## src/rtl/divider_ctrl.sv

```systemverilog
// Programmable clock-enable divider: one-cycle y pulse every div_r cycles, with
// run/pause/idle sequencing, ratio configuration and a sticky error state.
module divider_ctrl #(
  parameter int DIV_W     = 4,
  parameter int RESET_DIV = 3
) (
  input  logic             clk,
  input  logic             reset,
  input  logic             cfg_valid,
  input  logic [DIV_W-1:0] cfg_div,
  output logic             cfg_ready,
  input  logic             start,
  input  logic             stop,
  output logic             y,
  output logic [1:0]       state,
  output logic [7:0]       period_cnt,
  output logic             err
);

  // state | meaning
  // IDLE  | stopped, ratio may be configured, start begins a fresh count
  // RUN   | dividing, y pulses when ph==0, configuration locked out
  // PAUSE | frozen mid-period, ph and period_cnt held, ratio may be changed
  // ERR   | last offered ratio was below 2, waits for a valid ratio
  typedef enum logic [1:0] {
    ST_IDLE  = 2'b00,
    ST_RUN   = 2'b01,
    ST_PAUSE = 2'b10,
    ST_ERR   = 2'b11
  } state_t;

  localparam logic [DIV_W-1:0] MIN_DIV = DIV_W'(2);
  localparam logic [DIV_W-1:0] RST_DIV = DIV_W'(RESET_DIV);

  state_t           state_q, state_d;
  logic [DIV_W-1:0] div_q, div_d;
  logic [DIV_W-1:0] ph_q, ph_d;
  logic [7:0]       cnt_q, cnt_d;
  logic             cfg_acc;
  logic             cfg_ok;
  logic             ph_last;

  assign cfg_acc = cfg_valid && (state_q != ST_RUN);
  assign cfg_ok  = (cfg_div >= MIN_DIV);
  assign ph_last = (ph_q == div_q - 1'b1);

  always_comb begin
    state_d = state_q;
    div_d   = div_q;
    ph_d    = ph_q;
    cnt_d   = cnt_q;
    if (cfg_acc) begin
      // an accepted cfg consumes the cycle: start/stop are ignored
      if (cfg_ok) begin
        div_d = cfg_div;
        if (state_q == ST_ERR) state_d = ST_IDLE;
      end else begin
        state_d = ST_ERR;
      end
    end else begin
      case (state_q)
        ST_IDLE: begin
          if (!stop && start) begin
            state_d = ST_RUN;
            ph_d    = '0;
            cnt_d   = '0;
          end
        end
        ST_RUN: begin
          if (stop) begin
            state_d = ST_PAUSE;
          end else if (ph_last) begin
            ph_d  = '0;
            cnt_d = cnt_q + 8'd1;
          end else begin
            ph_d = ph_q + 1'b1;
          end
        end
        ST_PAUSE: begin
          if (stop) begin
            state_d = ST_IDLE;
          end else if (start) begin
            state_d = ST_RUN;
            // ratio may have shrunk below the held phase while paused
            if (ph_q >= div_q) ph_d = '0;
          end
        end
        default: ;
      endcase
    end
  end

  always_ff @(posedge clk or negedge reset) begin
    if (!reset) begin
      state_q <= ST_IDLE;
      div_q   <= RST_DIV;
      ph_q    <= '0;
      cnt_q   <= '0;
    end else begin
      state_q <= state_d;
      div_q   <= div_d;
      ph_q    <= ph_d;
      cnt_q   <= cnt_d;
    end
  end

  assign cfg_ready  = (state_q != ST_RUN);
  assign y          = (state_q == ST_RUN) && (ph_q == '0);
  assign err        = (state_q == ST_ERR);
  assign state      = state_q;
  assign period_cnt = cnt_q;

endmodule

```

## config.mk

```make
export PLATFORM = ihp-sg13g2
export DESIGN_NAME = divider_ctrl
export DESIGN_NICKNAME = d
export VERILOG_FILES = /design/src/rtl/divider_ctrl.sv
export SDC_FILE = /design/constraint.sdc
export NUM_CORES = 1
export LEC_CHECK = 0
export BUFFER_PORTS_ARGS = -buffer_cell sg13g2_buf_2
export CAP_MARGIN = 20
export CORE_AREA = 25 25 88 91
export CTS_BUF_LIST = sg13g2_buf_8
export CTS_CLUSTER_SIZE = 8
export DETAILED_ROUTE_END_ITERATION = 8
export DIE_AREA = 0 0 113 116
export PLACE_DENSITY = 0.78
export SLEW_MARGIN = 20
export SYNTH_ARGS = -nofsm -noshare
export SYNTH_HDL_FRONTEND = slang
export SYNTH_SLANG_ARGS = --single-unit
```

## constraint.sdc

```tcl
create_clock -name clk -period 1.69 [get_ports clk]
set_clock_uncertainty 0.2 [all_clocks]
set_input_delay 0.338 -clock clk [delete_from_list [all_inputs] [get_ports clk]]
set_output_delay 0.338 -clock clk [all_outputs]
set_load 0.02 [all_outputs]
```

Word level (Yosys, flattened, before mapping)
Cells that the tools add are included.
{"block": "totals", "reg_bits": 18, "in_bits": 9, "output_inout_bits": 13}
{"block": "classes", "add_sub_neg": 3, "n_lt_le_gt_ge": 2, "eq_ne": 15, "mux": 19, "n_bitwise": 1, "n_reduce_logical": 13}
{"cell": "$mux W4", "count": 6}
{"cell": "$mux W8", "count": 3}
{"cell": "$pmux W8 S2", "count": 1}
{"cell": "$mux W2", "count": 7}
{"cell": "$ne A2 B2 Y1 const B", "count": 6}
{"cell": "$pmux W4 S3", "count": 1}
{"cell": "$reduce_and A5 Y1", "count": 2}
{"cell": "$ne A3 B3 Y1 const B", "count": 3}
{"cell": "$add A8 B1 Y8 const B", "count": 1}
{"cell": "$reduce_and A7 Y1", "count": 1}
{"cell": "$pmux W2 S3", "count": 1}
{"cell": "$add A4 B1 Y4 const B", "count": 1}
{"cell": "$eq A2 B2 Y1 const B", "count": 2}
{"cell": "$eq A4 B4 Y1", "count": 1}
{"cell": "$ge A4 B2 Y1 const B", "count": 1}
{"cell": "$ge A4 B4 Y1", "count": 1}
{"cell": "$logic_not A4 Y1", "count": 1}
{"cell": "$ne A4 B4 Y1 const B", "count": 1}
{"cell": "$reduce_bool A4 Y1", "count": 1}
{"cell": "$sub A4 B1 Y4 const B", "count": 1}
{"cell": "$logic_and A1 B1 Y1", "count": 3}
{"cell": "$reduce_bool A3 Y1", "count": 1}
{"cell": "$eq A2 B1 Y1 const B", "count": 1}
{"cell": "$logic_not A2 Y1", "count": 1}
{"cell": "other kinds (5)", "count": 5}

Longest topological paths before layout
Gate-level depths: netlist (run 1).
{"block": "logic_depth", "depth_word": 5, "depth_mapped": 8, "mapped_depth_nobuf": 6}

Worst setup path before layout (run 1)
OpenSTA, ideal clock, no wires.
{"block": "synth_timing", "path_type": "register -> output", "start": "register state_q[0], in the netlist state[0]", "end": "output port y", "arrival_time_ps": 797, "required_time_ps": 1152, "path_slack_ps": 355, "path_stages_with_launch": 5, "n_path_buf": 2, "cell_sequence": "dfrbpq_1 > buf_8 > nor2b_2 > buf_1 > and2_1"}
{"block": "synth_between", "elab_chain_cells": 2}
{"element": "start: declaration", "line_no": "35", "source": "state_t state_q, state_d;"}
{"element": "start signal: assignment", "line_no": "100", "source": "state_q <= state_d;"}
{"element": "$eq A2 B1 Y1", "line_no": "108", "source": "assign y = (state_q == ST_RUN) && (ph_q == '0);"}
{"element": "$logic_and A1 B1 Y1", "line_no": "108"}
{"element": "end: declaration", "line_no": "14", "source": "output logic y,"}
Every way passes these cells.

Worst setup path in the final report (run 1)
{"block": "layout_timing", "start": "register ph_q[3]", "end": "register cnt_q[3], in the netlist period_cnt[3]"}
{"block": "layout_between", "elab_chain_cells": 3}
{"element": "start: declaration", "line_no": "37", "source": "logic [DIV_W-1:0] ph_q, ph_d;"}
{"element": "start signal: assignment", "line_no": "102", "source": "ph_q <= ph_d;"}
{"element": "$eq A4 B4 Y1", "line_no": "45", "source": "assign ph_last = (ph_q == div_q - 1'b1);"}
{"element": "$ne A2 B2 Y1 (no source line)"}
{"element": "$reduce_and A5 Y1 (no source line)"}
{"element": "end signal: assignment", "line_no": "103", "source": "cnt_q <= cnt_d;"}
{"element": "end: declaration", "line_no": "38", "source": "logic [7:0] cnt_q, cnt_d;"}
Every way passes these cells.
A chain may end at the register's enable or synchronous reset.

==> impl_metrics.xml, run 1 <==
<?xml version="1.0" encoding="UTF-8"?>
<metrics>
  <group name="power_and_ir_drop">
    <metric name="power.combinational.fraction" unit="%">37.6</metric>
    <metric name="power.static_leakage" unit="nW">107.9</metric>
    <metric name="power_switching" unit="mW">0.7381</metric>
    <metric name="pwr_density_cell" unit="nW/um^2">859.2</metric>
    <metric name="vdd_ir_drop_max" unit="V">0.006473</metric>
    <metric name="share_clk_of_total_power" unit="%">16.2</metric>
    <metric name="sequential_fraction_of_design_power" unit="%">46.2</metric>
    <metric name="total_power" unit="mW">2.125</metric>
    <metric name="intPower" unit="mW">1.387</metric>
    <metric name="sw_frac_of_total" unit="%">34.74</metric>
  </group>
  <group name="clocking">
    <metric name="tritoncts.num_buffers" unit="">5</metric>
    <metric name="post-cts-setup-buffers" unit="">0</metric>
    <metric name="clkTransAtPathRegs" unit="ns">0.03</metric>
    <metric name="cts_tree" unit="">built</metric>
    <metric name="ctsResizeCount" unit="">0</metric>
    <metric name="tritoncts_num_sinks" unit="">18</metric>
    <metric name="cts_hold_fix_bufs" unit="">0</metric>
    <metric name="cts_root_buf" unit="">sg13g2_buf_8</metric>
    <metric name="clock_latency_of_the_later_clocked_register_in_the_worst_skew_pair" unit="ns">0.14</metric>
    <metric name="ctsHtreeMaxLevel" unit="">2</metric>
    <metric name="clock_tree.buffer_depth" unit="">2</metric>
  </group>
  <group name="worst_setup_path">
    <metric name="timing.critical_path.max_delay_family" unit="">simple AND/OR/NAND/NOR gates</metric>
    <metric name="worst-endpoint-arrival" unit="ns">1.36</metric>
    <metric name="worstPathRequired" unit="ns">1.51</metric>
    <metric name="timing.critical_path.cells" unit="">xor2_1, and3_1, o21ai_1, or2_1, buf_1, or4_1, nand3_1</metric>
    <metric name="crit_path_top_delay_cell" unit="">sg13g2_dfrbpq_1</metric>
    <metric name="critical_path.n_buffers_inverters" unit="">1</metric>
    <metric name="critPathMaxStageDelay" unit="ns">0.24</metric>
    <metric name="timing.reg2reg.worst_path_depth" unit="">7</metric>
    <metric name="worst_setup_path_end_kind" unit="">flip-flop</metric>
    <metric name="setup.worst_path.class" unit="">flip-flop to flip-flop</metric>
    <metric name="startpoint_type_of_the_worst_setup_path" unit="">flip-flop</metric>
    <metric name="setup.worst_path.start" unit="">ph_q[3]$_DFFE_PN0P_</metric>
    <metric name="r2r_start" unit="">ph_q[3]$_DFFE_PN0P_</metric>
    <metric name="crit_path_max_fanout" unit="">8</metric>
    <metric name="worstReg2RegEnd" unit="">period_cnt[3]$_DFFE_PN0P_</metric>
    <metric name="rrSetupSlack" unit="ns">0.15</metric>
  </group>
  <group name="global_route">
    <metric name="grt_pass1_wl" unit="mm">6.854</metric>
    <metric name="grt_start_max_net_pins" unit="">9</metric>
    <metric name="grt.overflow.total" unit="">0</metric>
    <metric name="number_of_antenna_violations_at_the_first_check_in_global_routing" unit="">0</metric>
    <metric name="vias_in_the_first_global_route" unit="">1152</metric>
    <metric name="grt.total_usage" unit="%">4.681</metric>
  </group>
  <group name="routing">
    <metric name="avgViaCountPerCell" unit="">6.511</metric>
    <metric name="drt_iter0_drc" unit="">92</metric>
    <metric name="vias" unit="">1185</metric>
    <metric name="drtPass1Iterations" unit="">4</metric>
    <metric name="detail_route.wirelength" unit="mm">4.212</metric>
    <metric name="drcViolationCount" unit="">0</metric>
    <metric name="avgRoutedWirePerCell" unit="um">23.14</metric>
    <metric name="detail-route-antenna-nets" unit="">0</metric>
  </group>
  <group name="finish">
    <metric name="filler_cell_count" unit="">221</metric>
    <metric name="area_growth_syn_to_layout" unit="%">14.25</metric>
    <metric name="final_cell_utilization_of_the_core" unit="%">61.67</metric>
    <metric name="most_common_cell_after_layout_fill_and_taps_aside" unit="">sg13g2_buf_2</metric>
    <metric name="n_antenna_cell" unit="">0</metric>
    <metric name="design.final.nets" unit="">191</metric>
    <metric name="layout.cells.most_common_list" unit="">21 x sg13g2_buf_2, 18 x sg13g2_nand2_1, 18 x sg13g2_dfrbpq_1</metric>
    <metric name="final_layout_size_suffix_gt1_share" unit="%">16.48</metric>
  </group>
  <group name="timing">
    <metric name="totalNegativeSetupSlack" unit="ns">0</metric>
    <metric name="holdWs" unit="ns">0.1345</metric>
    <metric name="fmax" unit="MHz">651.0</metric>
    <metric name="report.final.hold_viol_count" unit="">0</metric>
    <metric name="min_period_over_period" unit="%">90.90</metric>
    <metric name="tightestPinTransition" unit="ns">0.4229</metric>
    <metric name="finalSetupViolCount" unit="">0</metric>
    <metric name="slew_violations" unit="">0</metric>
    <metric name="slew-limit-headroom" unit="%">83.13</metric>
    <metric name="crit_path_time_final" unit="ns">1.536</metric>
    <metric name="setup_slack_after_layout" unit="ns">0.1538</metric>
    <metric name="rsz0062_at_grt" unit="">false</metric>
    <metric name="fanout_violations" unit="">0</metric>
  </group>
  <group name="die">
    <metric name="core.rowCount" unit="">17</metric>
    <metric name="chipHeight" unit="um">116</metric>
    <metric name="fp.dieW" unit="um">113</metric>
    <metric name="ioPinCount" unit="">22</metric>
    <metric name="design.core.area" unit="um^2">4010</metric>
    <metric name="initial_core_util" unit="%">53.98</metric>
    <metric name="die_area" unit="um^2">13110</metric>
    <metric name="n_tap_cell" unit="">0</metric>
  </group>
  <group name="yosys">
    <metric name="post-synth-top-area-fraction" unit="%">40.74</metric>
    <metric name="synth_seq_cells" unit="">18</metric>
    <metric name="post_synth.cell_area_avg" unit="um^2">14.43</metric>
    <metric name="cell_type_with_the_largest_total_area_after_synthesis" unit="">sg13g2_dfrbpq_1</metric>
    <metric name="synth.yosys.warnings" unit="">1</metric>
    <metric name="synth_cell_type_count" unit="">30</metric>
    <metric name="postSynthNetCount" unit="">159</metric>
    <metric name="synth.yosys.seq_area_share" unit="%">40.74</metric>
    <metric name="synth_area_leaders" unit="">sg13g2_dfrbpq_1 41%, sg13g2_nand2_1 6.0%, sg13g2_o21ai_1 5.9%</metric>
    <metric name="synth_cells" unit="">150</metric>
    <metric name="syn_area" unit="um^2">2165</metric>
  </group>
  <group name="placed_design">
    <metric name="post-place-ws" unit="ns">0.1686</metric>
    <metric name="post-dp-hpwl" unit="mm">3.241</metric>
    <metric name="routabilityCongestion" unit="">0.4756</metric>
    <metric name="io_buffers" unit="">21</metric>
  </group>
  <group name="flow_run">
    <metric name="max_cap_viols" unit="">0</metric>
  </group>
  <group name="min_path">
    <metric name="worstHoldStart" unit="">period_cnt[6]$_DFFE_PN0P_</metric>
    <metric name="hold_class" unit="">flip-flop to flip-flop</metric>
    <metric name="hold_path_end" unit="">period_cnt[6]$_DFFE_PN0P_</metric>
    <metric name="worstHoldPathCells" unit="">2</metric>
  </group>
  <group name="status">
    <metric name="outcome" unit="">complete, no violations</metric>
  </group>
</metrics>
-- cell type report --
class                           instances  area [um^2]  area share, %
Clock buffer                            5        117.9          4.769
Multi-Input combinational cell        121         1170          47.32
Sequential cell                        18        881.8          35.66
Clock inverter                          2        10.89         0.4402
Timing Repair Buffer                   31        263.1          10.64
Inverter                                5        29.03          1.174
-- tightest hold or removal path: cells and delay by family (launching register included) --
kind / cells / cell delay, ns
flip-flops: 1 / 0.20
AO/OA/AOI/OAI: 2 / 0.10
-- state kept, by name, summed over array words and instances (netlist names) --
name and cells:
period_cnt 8, div_q 4, ph_q 4, state 2
-- worst max-delay path by stage --
stage,endpoint,slack [ns],depth (start not counted)
global placement,period_cnt[6]$_DFFE_PN0P_,0.23,6
detailed placement,period_cnt[3]$_DFFE_PN0P_,0.17,7
global route,period_cnt[3]$_DFFE_PN0P_,0.08,7
finish,period_cnt[3]$_DFFE_PN0P_,0.15,7
floorplan,y,0.36,4
CTS,period_cnt[3]$_DFFE_PN0P_,0.16,7
-- Yosys cell counts, drive strengths merged --
library cell and count:
a22oi 4, nand3b 4, or3 1, a21o 6, or4 2, nor2 12, nor2b 9, a21oi 8
nand2 18, mux2 1, nor4 5, xor2 2, nor3 6, o21ai 14, and2 7, inv 5
dfrbpq 18, nand4 1, and3 1, or2 4, buf 6, a221oi 3, nand3 11, nand2b 2
-- through the flow --
stage | instance area, um^2 | std cells
floorplan | 2165 | 150
global placement | 2344 | 175
detailed placement | 2344 | 175
CTS | 2473 | 182
global route | 2473 | 182
finish | 2473 | 182
-- layer usage --
metal / wire length (um) / vias to the layer above / global-route usage, %
Metal5: 0 / - / 0
Metal4: 71 / 0 / 0
Metal3: 1798 / 22 / 6.943
Metal2: 2341 / 555 / 12.31
Metal1: - / 608 / -
-- power by group through the flow --
| stage | sequential (mW) | combinational [mW] | clock [mW] |
|---|---|---|---|
| detailed placement | 0.982 | 0.795 | 0 |
| CTS | 0.979 | 0.799 | 0.347 |
| global placement | 0.970 | 0.774 | 0 |
| global route | 1.01 | 0.888 | 0.367 |
| floorplan | 0.996 | 0.567 | 0 |
| finish | 0.982 | 0.798 | 0.344 |
-- kinds of logic (layout without fill, tap and decap cells) --
family          count (synthesis)  count (layout)  share of synthesized area, %
flops                          18              18                         40.74
simple gates                   83              83                         35.12
xor+xnor                        2               2                         1.341
mux                             1               1                        0.8383
buf+inv                        11              43                         5.197
compound gates                 35              35                         16.76
No activity file was read; power rests on OpenSTA's default activity.
==> run 2: changes to the inputs <==
Settings changed: CELL_PAD_IN_SITES_DETAIL_PLACEMENT from default to 1, CELL_PAD_IN_SITES_GLOBAL_PLACEMENT from default to 1, CORE_AREA 25 25 88 91 to default, CORE_MARGIN from default to 25, CORE_UTILIZATION from default to 45, DIE_AREA 0 0 113 116 to default, PLACE_DENSITY 0.78 to 0.81.
==> run 2 against run 1 <==
Against the previous run:
- critical path depth is the same
- sequential share of layout area grew 0.079 points
- design area shrank 0.22%
- clock power shrank 1%
- wire length grew 13%
- critical path type unchanged
==> impl_metrics.xml, run 2 (synthesis results as in run 1) <==
<?xml version="1.0" encoding="UTF-8"?>
<metrics>
  <group name="timing">
    <metric name="crit_path_time_final" unit="ns">1.530</metric>
    <metric name="setup_slack_after_layout" unit="ns">0.1603</metric>
    <metric name="min_period_over_period" unit="%">90.51</metric>
    <metric name="tightestPinTransition" unit="ns">0.4196</metric>
    <metric name="rsz0062_at_grt" unit="">false</metric>
    <metric name="fmax" unit="MHz">653.7</metric>
    <metric name="report.final.hold_viol_count" unit="">0</metric>
    <metric name="fanout_violations" unit="">0</metric>
    <metric name="finalSetupViolCount" unit="">0</metric>
    <metric name="slew-limit-headroom" unit="%">83.27</metric>
    <metric name="totalNegativeSetupSlack" unit="ns">0</metric>
    <metric name="slew_violations" unit="">0</metric>
  </group>
  <group name="routing">
    <metric name="metal4_wirelength" unit="um">148</metric>
    <metric name="drcViolationCount" unit="">0</metric>
    <metric name="avgViaCountPerCell" unit="">6.608</metric>
    <metric name="drtPass1Iterations" unit="">4</metric>
    <metric name="detail_route.wirelength.metal2" unit="mm">2.585</metric>
    <metric name="vias" unit="">1196</metric>
    <metric name="detail-route-antenna-nets" unit="">0</metric>
    <metric name="wl_metal3" unit="mm">2.024</metric>
    <metric name="avgRoutedWirePerCell" unit="um">26.29</metric>
    <metric name="drt_iter0_drc" unit="">94</metric>
    <metric name="detail_route.wirelength" unit="mm">4.758</metric>
  </group>
  <group name="power_and_ir_drop">
    <metric name="vdd_ir_drop_max" unit="V">0.006863</metric>
    <metric name="share_clk_of_total_power" unit="%">15.9</metric>
    <metric name="sequential_fraction_of_design_power" unit="%">45.8</metric>
    <metric name="sw_frac_of_total" unit="%">35.27</metric>
    <metric name="power.combinational.fraction" unit="%">38.4</metric>
    <metric name="pwr_density_cell" unit="nW/um^2">868.0</metric>
    <metric name="power.static_leakage" unit="nW">112.6</metric>
    <metric name="total_power" unit="mW">2.142</metric>
    <metric name="intPower" unit="mW">1.386</metric>
    <metric name="power_switching" unit="mW">0.7555</metric>
  </group>
  <group name="worst_setup_path">
    <metric name="crit_path_top_delay_cell" unit="">sg13g2_dfrbpq_1</metric>
    <metric name="worstPathRequired" unit="ns">1.51</metric>
    <metric name="timing.critical_path.max_delay_family" unit="">simple AND/OR/NAND/NOR gates</metric>
    <metric name="startpoint_type_of_the_worst_setup_path" unit="">flip-flop</metric>
    <metric name="critical_path.n_buffers_inverters" unit="">1</metric>
    <metric name="crit_path_max_fanout" unit="">8</metric>
    <metric name="critPathMaxStageDelay" unit="ns">0.26</metric>
    <metric name="setup.worst_path.class" unit="">flip-flop to flip-flop</metric>
    <metric name="worst-endpoint-arrival" unit="ns">1.35</metric>
    <metric name="worst_setup_path_end_kind" unit="">flip-flop</metric>
    <metric name="timing.critical_path.cells" unit="">nor2b_1, and3_1, o21ai_1, or2_1, buf_2, or4_1, nand3_1</metric>
  </group>
  <group name="status">
    <metric name="outcome" unit="">complete, no violations</metric>
  </group>
  <group name="min_path">
    <metric name="hold_class" unit="">flip-flop to flip-flop</metric>
  </group>
  <group name="global_route">
    <metric name="grt.total_usage" unit="%">5.028</metric>
    <metric name="grt.overflow.total" unit="">0</metric>
    <metric name="grt_pass1_wl" unit="mm">7.999</metric>
    <metric name="vias_in_the_first_global_route" unit="">1280</metric>
    <metric name="grt_start_max_net_pins" unit="">9</metric>
    <metric name="number_of_antenna_violations_at_the_first_check_in_global_routing" unit="">0</metric>
  </group>
  <group name="clocking">
    <metric name="clock_tree.buffer_depth" unit="">2</metric>
    <metric name="clkTransAtPathRegs" unit="ns">0.03</metric>
    <metric name="cts_tree" unit="">built</metric>
    <metric name="ctsResizeCount" unit="">0</metric>
    <metric name="tritoncts_num_sinks" unit="">18</metric>
    <metric name="cts_hold_fix_bufs" unit="">0</metric>
    <metric name="cts_root_buf" unit="">sg13g2_buf_8</metric>
    <metric name="clock_latency_of_the_later_clocked_register_in_the_worst_skew_pair" unit="ns">0.14</metric>
    <metric name="tritoncts.num_buffers" unit="">5</metric>
    <metric name="post-cts-setup-buffers" unit="">0</metric>
    <metric name="ctsHtreeMaxLevel" unit="">2</metric>
  </group>
  <group name="finish">
    <metric name="n_antenna_cell" unit="">0</metric>
    <metric name="design.final.nets" unit="">190</metric>
    <metric name="area_growth_syn_to_layout" unit="%">14.00</metric>
    <metric name="most_common_cell_after_layout_fill_and_taps_aside" unit="">sg13g2_buf_2</metric>
    <metric name="final_layout_size_suffix_gt1_share" unit="%">17.13</metric>
    <metric name="largest_register_ffs" unit="">8</metric>
    <metric name="layout.cells.most_common_list" unit="">22 x sg13g2_buf_2, 18 x sg13g2_nand2_1, 18 x sg13g2_dfrbpq_1</metric>
  </group>
  <group name="placed_design">
    <metric name="io_buffers" unit="">21</metric>
    <metric name="routabilityCongestion" unit="">0.4618</metric>
    <metric name="post-dp-hpwl" unit="mm">3.712</metric>
    <metric name="post-place-ws" unit="ns">0.1879</metric>
  </group>
  <group name="die">
    <metric name="fp.dieW" unit="um">119.4</metric>
    <metric name="design.core.area" unit="um^2">4411</metric>
    <metric name="n_tap_cell" unit="">0</metric>
    <metric name="core.rowCount" unit="">17</metric>
    <metric name="die_area" unit="um^2">14250</metric>
    <metric name="initial_core_util" unit="%">49.07</metric>
    <metric name="ioPinCount" unit="">22</metric>
    <metric name="chipHeight" unit="um">119.4</metric>
  </group>
  <group name="flow_run">
    <metric name="max_cap_viols" unit="">0</metric>
  </group>
</metrics>
## run 2: cell types whose count changed in the layout (fill, tap and decap cells not counted)
cell	previous run	this run
sg13g2_buf_2	21	22
sg13g2_buf_1	10	8
## run 2: per-stage QoR
step	utilization (%)	instances	instance area (um^2)	hold slack [ns]
floorplan	-	150	2165	0.1030
finish	55.94	181	2468	0.1283
CTS	55.94	181	2468	0.1314
detailed placement	53.02	174	2339	0.1246
global route	55.94	181	2468	0.1489
global placement	53.02	174	2339	0.1201
## run 2: area by class of cell
type | instances | area (um^2)
Fill cell | 324 | 1943
Sequential cell | 18 | 881.8
Timing Repair Buffer | 30 | 257.6
Clock inverter | 2 | 10.89
Inverter | 5 | 29.03
Clock buffer | 5 | 117.9
Multi-Input combinational cell | 121 | 1170
## run 2: tightest hold or removal path, stage by stage, from the launching register on
cell and delay [ns]:
sg13g2_dfrbpq_1 0.19, sg13g2_nand2_1 0.04, sg13g2_nand3_1 0.06
## run 2: power groups by stage
stage	Combinational, mW	Clock, mW	Sequential [mW]
finish	0.822	0.340	0.980
global route	0.918	0.366	1.01
CTS	0.825	0.346	0.982
detailed placement	0.815	0	0.985
global placement	0.785	0	0.971
floorplan	0.567	0	0.996
## run 2: path summary, 6_finish.rpt
kind	startpoint	end	slack, ns	cells after the start
worst max-delay path	ph_q[2]$_DFFE_PN0P_	period_cnt[3]$_DFFE_PN0P_	0.16	7
worst min-delay path	period_cnt[7]$_DFFE_PN0P_	period_cnt[7]$_DFFE_PN0P_	0.13	2
worst max register to register	ph_q[2]$_DFFE_PN0P_	period_cnt[3]$_DFFE_PN0P_	0.16	7
worst min register to register	period_cnt[7]$_DFFE_PN0P_	period_cnt[7]$_DFFE_PN0P_	0.13	2
max in group asynchronous	reset	div_q[1]$_DFFE_PN1P_	0.79	2
min in group asynchronous	reset	period_cnt[4]$_DFFE_PN0P_	0.25	1
## run 2: layer usage
layer | vias to the layer above | global-route usage [%] | part of all wire, %
Metal5 | - | 0 | 0
Metal4 | 0 | 0.03307 | 3.1
Metal3 | 28 | 7.546 | 43
Metal2 | 556 | 13.19 | 54
Metal1 | 612 | - | -
